### config.mk
export PLATFORM = ihp-sg13g2
export DESIGN_NAME = tcam_ctrl
export DESIGN_NICKNAME = d
export VERILOG_FILES = /design/src/rtl/tcam_pkg.sv /design/src/rtl/tcam_prio_enc.sv /design/src/rtl/tcam_ctrl.sv
export SDC_FILE = /design/constraint.sdc
export NUM_CORES = 1
export LEC_CHECK = 0
export BUFFER_PORTS_ARGS = -buffer_cell sg13g2_buf_2
export CORE_AREA = 24 24 153 156
export CTS_CLUSTER_DIAMETER = 30
export DETAILED_ROUTE_END_ITERATION = 7
export DIE_AREA = 0 0 177 180
export GPL_TIMING_DRIVEN = 0
export HOLD_SLACK_MARGIN = 0.06
export PLACE_DENSITY = 0.65
export SLEW_MARGIN = 20
export SYNTH_ARGS = -nofsm -noshare
export SYNTH_HDL_FRONTEND = slang
export SYNTH_SLANG_ARGS = --single-unit
### constraint.sdc
create_clock -name clk -period 1.3 [get_ports clk]
set_input_delay 0 -clock clk [delete_from_list [all_inputs] [get_ports clk]]
set_output_delay 0 -clock clk [all_outputs]
set_load 0.03 [all_outputs]
### src/rtl/tcam_pkg.sv
// Shared constants and types for the TCAM controller: sizes, command
// opcodes, FSM state encoding and the registered-command record.
package tcam_pkg;

  localparam int ENTRIES = 16;
  localparam int KEY_W   = 16;
  localparam int IDX_W   = 4;

  localparam logic [1:0] OP_SEARCH = 2'b00;
  localparam logic [1:0] OP_WRITE  = 2'b01;
  localparam logic [1:0] OP_INVAL  = 2'b10;
  localparam logic [1:0] OP_FLUSH  = 2'b11;

  typedef logic [2:0] state_t;

  localparam state_t ST_IDLE = 3'd0;
  localparam state_t ST_WR   = 3'd1;
  localparam state_t ST_HOLD = 3'd2;
  localparam state_t ST_SRCH = 3'd3;
  localparam state_t ST_RESP = 3'd4;

  typedef struct packed {
    logic [1:0]       op;
    logic [IDX_W-1:0] idx;
  } cmd_t;

endpackage

### src/rtl/tcam_prio_enc.sv
// Lowest-index priority encoder with hit flag, purely combinational.
// Index 0 wins over all others; idx is 0 when nothing is set.
module tcam_prio_enc #(
  parameter int N     = 16,
  parameter int IDX_W = 4
) (
  input  logic [N-1:0]     vec,
  output logic [IDX_W-1:0] idx,
  output logic             hit
);

  // Scan downward so the last assignment is the lowest set bit.
  always_comb begin
    idx = '0;
    for (int i = N - 1; i >= 0; i--) begin
      if (vec[i]) idx = IDX_W'(i);
    end
  end

  assign hit = |vec;

endmodule

### src/rtl/tcam_ctrl.sv
// TCAM sequencing controller: accepts search / write / invalidate / flush
// commands, drives an external ternary CAM, qualifies its match vector with
// per-entry valid bits and returns a held response.
// Optional: define TCAM_CTRL_MULTIHIT_EN to add the rsp_multi output.
//
// state | meaning
// IDLE  | ready for a command
// WR    | TCAM write strobe asserted
// HOLD  | write data held one more cycle, entry marked valid on exit
// SRCH  | search key on tcam_value, match vector sampled on exit
// RESP  | response held until rsp_ready
module tcam_ctrl import tcam_pkg::*; #(
  parameter int ENTRIES = tcam_pkg::ENTRIES,
  parameter int KEY_W   = tcam_pkg::KEY_W
) (
  input  logic               clk,
  input  logic               rst_n,
  input  logic               cmd_valid,
  output logic               cmd_ready,
  input  logic [1:0]         cmd_op,
  input  logic [IDX_W-1:0]   cmd_idx,
  input  logic [KEY_W-1:0]   cmd_key,
  input  logic [KEY_W-1:0]   cmd_mask,
  output logic               rsp_valid,
  input  logic               rsp_ready,
  output logic               rsp_hit,
  output logic [IDX_W-1:0]   rsp_idx,
  output logic [ENTRIES-1:0] rsp_match,
  output logic [IDX_W-1:0]   tcam_wraddr,
  output logic [KEY_W-1:0]   tcam_value,
  output logic [KEY_W-1:0]   tcam_value2,
  output logic               tcam_wr,
  input  logic [ENTRIES-1:0] tcam_match
`ifdef TCAM_CTRL_MULTIHIT_EN
  ,
  output logic               rsp_multi
`endif
);

  state_t             state;
  cmd_t               cmd_q;
  logic [ENTRIES-1:0] valid;
  logic [ENTRIES-1:0] qual;
  logic [ENTRIES-1:0] cmd_sel;
  logic [ENTRIES-1:0] held_sel;
  logic [IDX_W-1:0]   enc_idx;
  logic               enc_hit;
  logic               accept;

  assign cmd_ready = (state == ST_IDLE);
  assign accept    = cmd_valid && cmd_ready;
  assign qual      = tcam_match & valid;
  assign cmd_sel   = ENTRIES'(1) << cmd_idx;
  assign held_sel  = ENTRIES'(1) << cmd_q.idx;

  tcam_prio_enc #(
    .N     (ENTRIES),
    .IDX_W (IDX_W)
  ) u_prio (
    .vec (qual),
    .idx (enc_idx),
    .hit (enc_hit)
  );

  // Command sequencing, TCAM port drive and response registers.
  always_ff @(posedge clk or negedge rst_n) begin
    if (!rst_n) begin
      state       <= ST_IDLE;
      cmd_q       <= '0;
      tcam_wr     <= 1'b0;
      tcam_wraddr <= '0;
      tcam_value  <= '0;
      tcam_value2 <= '0;
      rsp_valid   <= 1'b0;
      rsp_hit     <= 1'b0;
      rsp_idx     <= '0;
      rsp_match   <= '0;
    end else begin
      case (state)
        ST_IDLE: begin
          if (accept) begin
            cmd_q.op  <= cmd_op;
            cmd_q.idx <= cmd_idx;
            case (cmd_op)
              OP_SEARCH: begin
                tcam_value <= cmd_key;
                state      <= ST_SRCH;
              end
              OP_WRITE: begin
                tcam_wraddr <= cmd_idx;
                tcam_value  <= cmd_key;
                tcam_value2 <= cmd_mask;
                tcam_wr     <= 1'b1;
                state       <= ST_WR;
              end
              default: begin
                // Invalidate and flush answer straight away without
                // touching the TCAM ports.
                rsp_valid <= 1'b1;
                rsp_hit   <= 1'b0;
                rsp_idx   <= cmd_idx;
                rsp_match <= '0;
                state     <= ST_RESP;
              end
            endcase
          end
        end
        ST_WR: begin
          tcam_wr <= 1'b0;
          state   <= ST_HOLD;
        end
        ST_HOLD: begin
          rsp_valid <= 1'b1;
          rsp_hit   <= 1'b0;
          rsp_idx   <= cmd_q.idx;
          rsp_match <= '0;
          state     <= ST_RESP;
        end
        ST_SRCH: begin
          rsp_valid <= 1'b1;
          rsp_hit   <= enc_hit;
          rsp_idx   <= enc_idx;
          rsp_match <= qual;
          state     <= ST_RESP;
        end
        ST_RESP: begin
          if (rsp_ready) begin
            rsp_valid <= 1'b0;
            state     <= ST_IDLE;
          end
        end
        default: begin
          tcam_wr <= 1'b0;
          state   <= ST_IDLE;
        end
      endcase
    end
  end

  // Entry valid bits: set only when a write completes, so an aborted
  // write leaves its entry invalid.
  always_ff @(posedge clk or negedge rst_n) begin
    if (!rst_n) begin
      valid <= '0;
    end else if (state == ST_HOLD) begin
      valid <= valid | held_sel;
    end else if (accept && cmd_op == OP_INVAL) begin
      valid <= valid & ~cmd_sel;
    end else if (accept && cmd_op == OP_FLUSH) begin
      valid <= '0;
    end
  end

`ifdef TCAM_CTRL_MULTIHIT_EN
  logic qual_multi;

  // Clearing the lowest set bit leaves something only if two or more were set.
  assign qual_multi = |(qual & (qual - ENTRIES'(1)));

  // Multi-hit flag: cleared on every accept, loaded when a search completes.
  always_ff @(posedge clk or negedge rst_n) begin
    if (!rst_n) begin
      rsp_multi <= 1'b0;
    end else if (accept) begin
      rsp_multi <= 1'b0;
    end else if (state == ST_SRCH) begin
      rsp_multi <= qual_multi;
    end
  end
`endif

endmodule
# [Word-level counts from Yosys, hierarchy flattened]
# Cells that the tools add are included.
[op_classes] n_eq_ne=11 n_shift=2 mux=39 bitwise_logic=5 reduce_logical=19
[op_table] cell="2-to-1 mux 16 bit" count=5
[op_table] cell="2-to-1 mux 4 bit" count=18
[op_table] cell="case mux 16 bit (3 select lines)" count=1
[op_table] cell="bitwise AND 16 bit" count=2
[op_table] cell="<< shifter 1 x 4 -> 16 bit, first input constant" count=2
[op_table] cell="inverter 16 bit" count=1
[op_table] cell="bitwise OR 16 bit" count=1
[op_table] cell="OR reduction 16 bit" count=1
[op_table] cell="case mux 3 bit (4 select lines)" count=1
[op_table] cell="case mux 4 bit (3 select lines)" count=1
[op_table] cell="AND reduction 3 bit" count=4
[op_table] cell="nonzero test 3 bit" count=3
[op_table] cell="2-to-1 mux 1 bit" count=7
[op_table] cell="equality test 3 x 2 -> 1 bit, second input constant" count=2
[op_table] cell="2-to-1 mux 3 bit" count=2
[op_table] cell="case mux 1 bit (3 select lines)" count=2
[op_table] cell="case mux 3 bit (2 select lines)" count=1
[op_table] cell="equality test 2 bit, second input constant" count=2
[op_table] cell="inequality test 2 x 1 -> 1 bit, second input constant" count=2
[op_table] cell="inequality test 2 bit, second input constant" count=2
[op_table] cell="AND reduction 2 bit" count=2
[op_table] cell="AND reduction 4 bit" count=1
[op_table] cell="OR reduction 2 bit" count=2
[op_table] cell="equality test 3 x 1 -> 1 bit, second input constant" count=1
[op_table] cell="8 further kinds" count=10
[totals] ff_bits=82 inputBits=58 out_inout_bits=60 wordCells=87

# [Longest topological paths before layout]
# Gate-level depths: netlist (run 1).
[logic_depth] depth_word=18 depth_mapped=8 mapped_depth_nobuf=5

# [Hierarchy]
# Synthesis (run 1) repeated with hierarchy kept, for this count alone.
[hier_totals] hier_cells=371 area_unflattened_um2=7186.8
[modules_own_cells] mod="tcam_ctrl" n_inst=1 cells_each=336 area_per_inst_um2=6843.9
[modules_own_cells] mod="tcam_prio_enc" n_inst=1 cells_each=35 area_per_inst_um2=342.9

# [Worst setup path after synthesis (run 1)]
# No wires, ideal clock.
[synth_path] path_type="reg2reg" from="register state[1]" to="register tcam_value2[10]" setup_time_ns=0.119 arrival_time_ns=1.062 setup_slack_ns=0.118 stages_incl_launch_ff=9 n_path_buf=3 period_less_slack_ns=1.182 cell_sequence="dfrbpq_1 > buf_4 > nor3_2 > nand3b_1 > buf_4 > inv_2 > nand2_2 > buf_4 > mux2_1"
[synth_via] elab_chain_len=3
[synth_lines] element="start: declaration" line_no="tcam_ctrl.sv:40" rtl="state_t state;"
[synth_lines] element="start signal: assignment" line_no="tcam_ctrl.sv:68" rtl="state <= ST_IDLE;"
[synth_lines] element="start signal: assignment" line_no="tcam_ctrl.sv:87" rtl="state <= ST_SRCH;"
[synth_lines] element="start signal: assignment" line_no="tcam_ctrl.sv:94" rtl="state <= ST_WR;"
[synth_lines] element="zero test 3 bit (*)" line_no="tcam_ctrl.sv:50" rtl="assign cmd_ready = (state == ST_IDLE);"
[synth_lines] element="net cmd_ready" line_no="tcam_ctrl.sv:19" rtl="output logic cmd_ready,"
[synth_lines] element="logical AND 1 bit" line_no="tcam_ctrl.sv:51" rtl="assign accept = cmd_valid && cmd_ready;"
[synth_lines] element="AND reduction 3 bit (no source line) (*)"
[synth_lines] element="end signal: assignment" line_no="tcam_ctrl.sv:92" rtl="tcam_value2 <= cmd_mask;"
[synth_lines] element="end: declaration" line_no="tcam_ctrl.sv:31" rtl="output logic [KEY_W-1:0] tcam_value2,"
# Mark *: on every way through the listed nets, which the timed path passes. The rest lies on a longest branch.
# A chain may end at the register's enable or synchronous reset.

# [Final worst setup path (run 1)]
[layout_path] from="register state[0]" to="register rsp_match[9]"
[layout_via] elab_chain_len=4 word_cells_on_any_way=9
[layout_lines] element="zero test 3 bit" line_no="tcam_ctrl.sv:50, tcam_ctrl.sv:79"
[layout_lines] element="logical AND 1 bit" line_no="tcam_ctrl.sv:51"
[layout_lines] element="inequality test 2 x 1 -> 1 bit (no source line)"
[layout_lines] element="AND reduction 3 bit (no source line)"
[layout_lines] element="end signal: assignment" line_no="tcam_ctrl.sv:123" rtl="rsp_match <= qual;"
[layout_lines] element="end: declaration" line_no="tcam_ctrl.sv:28" rtl="output logic [ENTRIES-1:0] rsp_match,"
# Parallel ways exist; a longest one is shown, timed or not.

==> metrics.cfg, run 1 <==
[floorplanning]
io_pins=118
die_y_um=180
die-area_sq_mm=0.03186
rows=34
nWellTaps=0
die_w_um=177
start_util=0.4011
core_sq_mm=0.01653

[cts]
clock-sinks=82
root_buffer=buf_4
cts_tree=done
insertion_delay_ns=0.33
htree_levels=4
path_clk_slew_ns=0.04
cts_buffer_depth=2
cts_buffers=17

[global_route]
metal2_usage=0.1759
antenna_found_initial=0
grt_max_degree=17
grt_busiest_layer=Metal2
grt_pass1_vias=3566
grt_overflow_total=0
grt.metal3_usage=0.1121
track_usage=0.07100
use_metal4=0.002489
grt_first_pass_wirelength_um=25340

[synth]
synthMuxAreaShare=0.1122
yosysSeqAreaShare=0.6058
ys_ff_latch=82
synth_area_per_cell_sq_um=19.80
synth-main-ff-cell=dfrbpq_1
synth_top_area_frac=0.6058
synth-xor-area-share=0
synthTopCellsByArea=dfrbpq_1 (61%), mux2_1 (11%), o21ai_1 (8.2%), nand2_1 (5.8%), a21oi_1 (2.7%)
ys_warn_count=1
synth_simple_gate_area_frac=0.1264
synth_area_sq_mm=0.006632
synth-compound-area-share=0.1299
synthDistinctLibCells=25
synthCells=335
synth_fp_nets=393
synth_top_area_cell=dfrbpq_1
synth_comb_area_leader=compound AO/OA/AOI/OAI gates

[final_layout]
multi_input_area_sq_mm=0.002455
finalNetCount=626
area_growth_pct=44.27
final_layout_size_suffix_gt1_frac=0.2690
nFillCells=856
n_antenna_cell=0
instances_no_fill=580
regArea_sq_mm=0.004021
finish.utilization=0.5787

[setup_path]
critPathLaunchType=register
crit_fanout=8
critPathKind=register to register
worstPathRequired_ns=1.50
crit_arrival_ns=1.40
cp-end-kind=register

[power]
power.leakage_nw=514.2
p_per_area_mw_per_mm2=1017
totalPowerFinal_mw=9.734
p_sw_mw=2.725
switching_share=0.2800
p_comb_frac=0.300
p_int_mw=7.008
pwr-share-clk=0.170
power.share.sequential=0.530
ir_drop_uv=21440

[route]
firstDrtPassIters=4
routed_wl_um=16410
ant_nets=0
post_drt_wl_per_cell_um=28.29
num_vias=3319
drc=0
drt_iter0_drc=123
via_per_inst=5.722

[placement]
port_buffers=116
hpwl_um=12470
gp_congestion=0.5580
place_inst=478
pre_cts_ws_ns=-0.3832

[timing]
tightest_slew_ns=0.2873
maxSlewViolCount=0
hold_viol_final=0
fin_crit_sh=0.9212
relSlewSlack=0.8854
setup_slack_ns=0.1024
rsz0062_at_grt=false
drv_fanout=1
holdWs_ns=0.1603
post-route-min-period_ns=1.198
clock_skew_ns=0.002544
max_freq_ghz=0.8350
setup_violations=0

[hold_path]
hp-class=input pin to async pin

[flow_run]
drv_cap=0

[run_status]
status=complete, but fails checks
violations=max-fanout violations

[through the flow]
step / TNS [ns] / area [sq um]
detailed placement: -10.85 / 7880
CTS: 0 / 9460
global placement: 0 / 7684
global route: 0 / 9567
floorplan: 0 / 6632
finish: 0 / 9567
[cells in the mapped netlist (all sizes together), types with 3 or more instances]
cell,n
nand2,54
a221oi,4
nand3,3
o21ai,60
nor2b,7
a21oi,20
a22oi,6
dfrbpq,82
buf,13
and2,11
mux2,41
nor3,6
and3,4
inv,8
nor2,5
nand2b,5
[flip-flops by register name (all words and copies together), names as in the netlist]
signal       cells
valid           16
rsp_valid        1
state            3
rsp_match       16
rsp_hit          1
rsp_idx          4
tcam_value      16
cmd_q            4
tcam_wraddr      4
tcam_value2     16
tcam_wr          1
[cells by family after synthesis]
| family | Yosys count |
|---|---|
| simple gates | 100 |
| compound gates | 91 |
| flops | 82 |
| mux | 41 |
| buf+inv | 21 |
[worst paths after layout]
check                      cells past startpoint  slack, ns              end         start
setup / recovery                               8       0.10     rsp_match[9]      state[0]
hold / removal                                 3       0.16         valid[9]         rst_n
setup reg to reg                               8       0.10     rsp_match[9]      state[0]
hold reg to reg                                2       0.28     rsp_match[3]  rsp_match[3]
max in group asynchronous                      4       0.74  tcam_value2[15]         rst_n
min in group clk                               3       0.22   tcam_value2[4]   cmd_mask[4]
[layout make-up]
class / count / share of cell area
multi-input cells: 232 / 0.2566
flip-flops and latches: 82 / 0.4203
repair buffers: 215 / 0.2555
clock buffers: 17 / 0.04096
plain buffers: 12 / 0.01365
inverters: 8 / 0.005120
clock inverters: 14 / 0.007965
[routing by layer]
metal / wire (um) / vias to the layer above / share of wire
Metal4: 533 / 0 / 0.032
Metal2: 8659 / 1528 / 0.53
Metal3: 7218 / 69 / 0.44
Metal5: 0 / - / 0
Metal1: - / 1722 / -
[power groups by stage]
stage / Sequential [mW] / Clock [mW] / Combinational [mW]
6_report: 5.16 / 1.65 / 2.92
5_1_grt: 5.26 / 1.80 / 3.17
4_1_cts: 5.16 / 1.69 / 2.92
3_5_place_dp: 5.18 / 0 / 2.72
3_3_place_gp: 5.17 / 0 / 2.64
2_1_floorplan: 5.70 / 0 / 1.11
[placed cells by master, fill, tap and decap left out, types with 5 or more instances in the layout]
master         Yosys  final
inv_1              7     21
a21oi_1           20     19
dfrbpq_1          82     80
nand2b_1           5      5
and2_1            11     10
buf_2              1    123
nor2b_1            7      7
o21ai_1           60     60
dlygate4sd3_1      0     57
buf_1              8     39
nor2_1             5      5
buf_8              0     20
nor3_1             5      5
nand2_1           53     52
a22oi_1            6      6
mux2_1            41     41
[repair_timing]
| action | in CTS | in global routing |
|---|---|---|
| pin swaps | 2 | 3 |
| hold endpoints to repair | 64 | 0 |
| resized for setup | 21 | 8 |
| hold buffers | 57 | 0 |
| setup endpoints to repair | 54 | 49 |
| setup buffers | 5 | 10 |
[worst max-delay path, stage by stage, from the launching register on]
cell and delay, ns:
dfrbpq_1 0.21, buf_1 0.11, buf_2 0.13, nor2_1 0.07, a21oi_2 0.14, buf_2 0.14
buf_2 0.14, nand2_1 0.08, o21ai_1 0.04
(Power assumes the default switching activity.)
==> inputs of run 2 (changes only) <==
--- a/config.mk
+++ b/config.mk
@@ -13,6 +13,7 @@
 export GPL_TIMING_DRIVEN = 0
 export HOLD_SLACK_MARGIN = 0.06
 export PLACE_DENSITY = 0.65
+export REMOVE_ABC_BUFFERS = 1
 export SLEW_MARGIN = 20
 export SYNTH_ARGS = -nofsm -noshare
 export SYNTH_HDL_FRONTEND = slang
==> run 2 against run 1 <==
  * The flow still finishes with violations (max-fanout violations)
  * Die area stayed put
  * Wire length rose by 2.6%
  * Clock skew rose by 0.0015 ns
  * Global-route usage rose by 0.071 points
  * Final area down 2.0%
  * Count of clock-buffer cells in the layout stayed put
  * Core utilization down 1.1 points
  * Highest routed layer is now Metal5
==> metrics.cfg, run 2 (same netlist as run 1, synthesis figures left out) <==
[setup_path]
worstPathRequired_ns=1.51  ; about the same
r2r_cells=9  ; +1
crit_arrival_ns=1.43  ; +0.03 ns
critPathKind=register to register
crit_top_cell=buf_8
crit_chain=buf_8 -> nor3_2 -> nand3b_1 -> buf_8 -> inv_2 -> nand2_2 -> buf_8 -> buf_8 -> mux2_1
slowest_delay_ns=0.19  ; -0.02 ns
crit_slowest_cell=dfrbpq_2
critPathLaunchType=register
r2r-start=state[0]
cp-end-kind=register
ff2ff_setup_slack_ns=0.09  ; -0.02 ns
cp-endpoint=tcam_value2[13]
startpoint=state[0]
crit_fanout=8  ; unchanged
reg2reg_to=tcam_value2[13]

[route]
firstDrtPassIters=4  ; unchanged
num_vias=3331  ; +0.36%
routed_wl_um=16840  ; +2.6%
drt_iter0_drc=232  ; +89%
drc=0  ; unchanged
via_per_inst=5.864  ; +2.5%
post_drt_wl_per_cell_um=29.64  ; +4.8%
ant_nets=0  ; unchanged

[global_route]
grt_first_pass_wirelength_um=25340  ; unchanged
grt_pass1_vias=3545  ; -0.59%
grt_max_degree=17  ; unchanged
grt_overflow_total=0  ; unchanged
track_usage=0.07171  ; +0.0007060
antenna_found_initial=0  ; unchanged

[cts]
clock-sinks=82  ; unchanged
cts_buffers=17  ; unchanged
cts_tree=done
insertion_delay_ns=0.33  ; about the same
cts_buffer_depth=2  ; unchanged
htree_levels=4  ; unchanged
path_clk_slew_ns=0.04  ; about the same
root_buffer=buf_4

[timing]
tightest_slew_ns=0.2722  ; -0.01511 ns
drv_fanout=1  ; unchanged
relSlewSlack=0.8914  ; +0.006025
setup_violations=0  ; unchanged
setup_slack_ns=0.08570  ; -0.01668 ns
fin_crit_sh=0.9341  ; +0.01283
post-route-min-period_ns=1.214  ; +0.01668 ns
maxSlewViolCount=0  ; unchanged
holdWs_ns=0.2199  ; +0.05967 ns
hold_viol_final=0  ; unchanged
clock_skew_ns=0.004085  ; +0.001541 ns
max_freq_ghz=0.8235  ; -1.4%

[final_layout]
n_antenna_cell=0  ; unchanged
final_layout_size_suffix_gt1_frac=0.2711  ; +0.002161
instances_no_fill=568  ; -2.1%
area_growth_pct=41.45
final_common_cell=buf_2
nFillCells=849  ; -0.82%
finalNetCount=614  ; -1.9%
final_cell_mix=buf_2 (125), dfrbpq_1 (80), o21ai_1 (60)
design_area_sq_mm=0.009380  ; -2.0%

[power]
totalPowerFinal_mw=9.714  ; -0.21%
p_per_area_mw_per_mm2=1036  ; +1.8%
power.leakage_nw=528.3  ; +2.8%
ir_drop_uv=45390  ; +110%

[placement]
port_buffers=117  ; +0.86%
hpwl_um=12400  ; -0.54%
gp_congestion=0.5685  ; +1.9%
place_inst=473  ; -1.0%
pre_cts_ws_ns=-0.2794  ; +0.1037 ns
placed_cell_area_sq_mm=0.007815  ; -0.83%

[floorplanning]
rows=34  ; unchanged
die_y_um=180  ; unchanged
io_pins=118  ; unchanged
start_util=0.4011  ; unchanged
nWellTaps=0  ; unchanged
die-area_sq_mm=0.03186  ; unchanged
die_w_um=177  ; unchanged
core_sq_mm=0.01653  ; unchanged

[run_status]
status=complete, but fails checks
violations=max-fanout violations

[flow_run]
drv_cap=0  ; unchanged

[hold_path]
hp-class=input pin to register

run 2: timing repair:
action | in CTS | in global routing
setup buffers | 2 | 4
hold endpoints to repair | 66 | 0
cloned | 0 | 0
hold buffers | 62 | 0
resized for setup | 10 | 17
endpoints found under the setup margin | 36 | 34
pin swaps | 1 | 2
run 2: critical path: cells and delay by family (launching register included):
family | cells | cell delay, ns
buffers and inverters | 5 | 0.43
and+or+nand+nor | 3 | 0.33
DFF | 1 | 0.19
muxes | 1 | 0.14
run 2: how the worst min path moves through the flow:
stage                       from         endpoint  slack, ns  depth (start not counted)
finish               cmd_mask[3]   tcam_value2[3]       0.22                          3
global placement    cmd_mask[13]  tcam_value2[13]       0.19                          2
detailed placement    cmd_key[8]    tcam_value[8]       0.19                          2
CTS                  cmd_mask[3]   tcam_value2[3]       0.20                          3
global route         cmd_key[15]   tcam_value[15]       0.19                          3
floorplan              cmd_op[0]         state[1]       0.08                          1
run 2: report_power, final:
group	switching [mW]	total, mW	internal, mW
combinational	1.65	2.89	1.24
clock	0.688	1.65	0.960
sequential	0.413	5.18	4.76
total	2.75	9.71	6.96
run 2: per-stage QoR:
stage / utilization / setup TNS, ns
2_1_floorplan: - / -17.10
3_3_place_gp: 0.4577 / -26.04
3_5_place_dp: 0.4727 / -3.747
4_1_cts: 0.5648 / 0
5_1_grt: 0.5674 / -0.005177
6_report: 0.5674 / 0
run 2: area by class of cell:
type,instances,area (sq um),share of cell area
clock inverters,14,76.20,0.008124
flip-flops and latches,82,4021,0.4286
multi-input cells,232,2451,0.2613
inverters,8,45.36,0.004836
clock buffers,17,391.9,0.04178
repair buffers,215,2395,0.2553
run 2: per-layer routing:
layer,wire length (um),part of all wire,vias to the layer above,global-route usage
Metal5,8,0.00048,-,0
Metal2,8199,0.49,1561,0.1658
Metal3,8117,0.48,71,0.1232
Metal1,-,-,1697,-
Metal4,513,0.030,2,0.001797
==> inputs of run 3 (changes only) <==
--- a/config.mk
+++ b/config.mk
@@ -6,15 +6,16 @@
 export NUM_CORES = 1
 export LEC_CHECK = 0
 export BUFFER_PORTS_ARGS = -buffer_cell sg13g2_buf_2
-export CORE_AREA = 24 24 153 156
+export CORE_AREA = 24 24 138 141
 export CTS_CLUSTER_DIAMETER = 30
 export DETAILED_ROUTE_END_ITERATION = 7
-export DIE_AREA = 0 0 177 180
+export DIE_AREA = 0 0 162 165
 export GPL_TIMING_DRIVEN = 0
 export HOLD_SLACK_MARGIN = 0.06
-export PLACE_DENSITY = 0.65
+export PLACE_DENSITY = 0.81
 export REMOVE_ABC_BUFFERS = 1
 export SLEW_MARGIN = 20
 export SYNTH_ARGS = -nofsm -noshare
 export SYNTH_HDL_FRONTEND = slang
 export SYNTH_SLANG_ARGS = --single-unit
+export TNS_END_PERCENT = 100
==> run 3 against run 2 <==
  * The flow still finishes with violations (max-fanout violations)
  * Clock skew up 0.0035 ns
  * Sequential cell count is the same
  * Register-to-register slack is essentially flat
  * Fmax fell by 1.2%
  * Final area is 0.12% lower
  * Clock power about the same
  * Via count rose by 6.3%
  * Sequential power is essentially flat
  * Setup slack got worse by 0.014 ns
  * Largest power group unchanged
  * Highest routed layer unchanged
==> metrics.cfg, run 3 (same netlist as run 1, synthesis figures left out) <==
[timing]
tightest_slew_ns=0.2877  ; +0.01555 ns
clock_skew_ns=0.007628  ; +0.003543 ns
max_freq_ghz=0.8139  ; -1.2%
maxSlewViolCount=0  ; unchanged
relSlewSlack=0.8852  ; -0.006202
post-route-min-period_ns=1.229  ; +0.01441 ns
setup_violations=0  ; unchanged
fin_crit_sh=0.9452  ; +0.01108
drv_fanout=1  ; unchanged
hold_viol_final=0  ; unchanged

[route]
post_drt_wl_per_cell_um=31.83  ; +7.4%
via_per_inst=6.200  ; +5.7%
firstDrtPassIters=4  ; unchanged
drt_iter0_drc=354  ; +53%
dr_wl_metal3_um=7978  ; -1.7%
routed_wl_um=18170  ; +7.9%
routed-wl-metal4_um=1369  ; +170%
ant_nets=0  ; unchanged
metal2Wirelength_um=8776  ; +7.0%
drc=0  ; unchanged
num_vias=3540  ; +6.3%

[setup_path]
path_buf_inv=5  ; unchanged
r2r-start=state[0]
critPathLaunchType=register
ff2ff_setup_slack_ns=0.07  ; about the same
critPathKind=register to register
crit_chain=buf_8 -> nor3_2 -> nand3b_1 -> buf_4 -> inv_2 -> nand2_2 -> buf_4 -> buf_4 -> mux2_1
crit_arrival_ns=1.43  ; about the same
r2r_cells=9  ; unchanged
reg2reg_to=tcam_value2[1]
crit_top_cell=buf_4
critical_path.top_delay_family=buffers and inverters
crit_fanout=8  ; unchanged
slowest_delay_ns=0.20  ; about the same
worstPathRequired_ns=1.51  ; about the same
crit_slowest_cell=dfrbpq_2
cp-end-kind=register

[final_layout]
design_area_sq_mm=0.009370  ; -0.12%
instances_no_fill=571  ; +0.53%
final_cell_mix=buf_2 (123), dfrbpq_1 (81), o21ai_1 (60)
n_antenna_cell=0  ; unchanged
finalNetCount=617  ; +0.49%
area_growth_pct=41.29
final_layout_size_suffix_gt1_frac=0.2697  ; -0.001424
final_common_cell=buf_2
finish.utilization=0.7263  ; +0.1589

[cts]
cts_buffer_depth=2  ; unchanged
clock-sinks=82  ; unchanged
root_buffer=buf_4
insertion_delay_ns=0.33  ; about the same
cts_buffers=17  ; unchanged
cts_tree=done
path_clk_slew_ns=0.04  ; about the same
htree_levels=4  ; unchanged

[placement]
placed_cell_area_sq_mm=0.007807  ; about the same
hpwl_um=12230  ; -1.4%
gp_congestion=0.5746  ; +1.1%
place_inst=472  ; -0.21%
port_buffers=117  ; unchanged

[global_route]
grt_overflow_total=0  ; unchanged
grt_pass1_vias=3661  ; +3.3%
grt_max_degree=17  ; unchanged
track_usage=0.09312  ; +0.02141
antenna_found_initial=0  ; unchanged
grt_first_pass_wirelength_um=26950  ; +6.4%

[floorplanning]
start_util=0.5141  ; +0.1129
core_sq_mm=0.01290  ; -22%
rows=30  ; -12%
die-area_sq_mm=0.02673  ; -16%
io_pins=118  ; unchanged
die_y_um=165  ; -8.3%
die_w_um=162  ; -8.5%
nWellTaps=0  ; unchanged

[power]
totalPowerFinal_mw=9.767  ; +0.55%
power.leakage_nw=314.1  ; -41%
ir_drop_uv=14060  ; -69%
p_per_area_mw_per_mm2=1042  ; +0.67%

[hold_path]
hp-class=input pin to async pin

[run_status]
violations=max-fanout violations
status=complete, but fails checks

[flow_run]
drv_cap=0  ; unchanged

-- run 3: layout make-up --
type                            count  area [sq um]
Timing Repair Buffer              218          2382
Clock buffer                       17         391.9
Sequential cell                    82          4019
Fill cell                         501          3531
Clock inverter                     14         76.20
Multi-Input combinational cell    232          2455
Inverter                            8         45.36
-- run 3: repair_timing --
| action | in CTS | in global routing |
|---|---|---|
| hold buffers | 57 | 0 |
| resized for setup | 19 | 6 |
| setup endpoints to repair | 49 | 39 |
| pin swaps | 2 | 2 |
| endpoints found under the hold margin | 65 | 0 |
| setup buffers | 3 | 9 |
| cloned | 0 | 0 |
-- run 3: routing by layer --
metal	vias to the layer above	GRT usage	part of all wire
Metal1	1705	-	-
Metal2	1659	0.2336	0.48
Metal3	171	0.1416	0.44
Metal4	5	0.009879	0.075
Metal5	-	0	0.0026
-- run 3: metrics by stage --
| step | hold WS (ns) | setup WS [ns] | setup TNS, ns |
|---|---|---|---|
| after global routing | 0.06050 | -0.0001087 | -0.0001087 |
| after CTS | 0.06063 | 0.0006823 | 0 |
| after global placement | 0.1915 | -0.7249 | -25.04 |
| after floorplan | 0.08200 | -0.5970 | -17.10 |
| final | 0.07270 | 0.07130 | 0 |
| after detailed placement | 0.1949 | -0.3909 | -10.68 |
-- run 3: how the worst max path moves through the flow --
| stage | startpoint | to | slack, ns | depth (start not counted) |
|---|---|---|---|---|
| floorplan | state[0] | tcam_value2[0] | -0.60 | 5 |
| global placement | state[0] | tcam_value2[3] | -0.72 | 5 |
| detailed placement | state[0] | tcam_value2[0] | -0.39 | 10 |
| CTS | state[0] | valid[14] | 0.0007 | 9 |
| global route | state[1] | rsp_idx[0] | -0.0001 | 9 |
| finish | state[0] | tcam_value2[1] | 0.07 | 9 |
-- run 3: where the power goes --
part	total [mW]	switching (mW)	internal, mW
Combinational	2.94	1.70	1.24
Sequential	5.21	0.441	4.76
Clock	1.62	0.659	0.958
Total	9.77	2.80	6.96
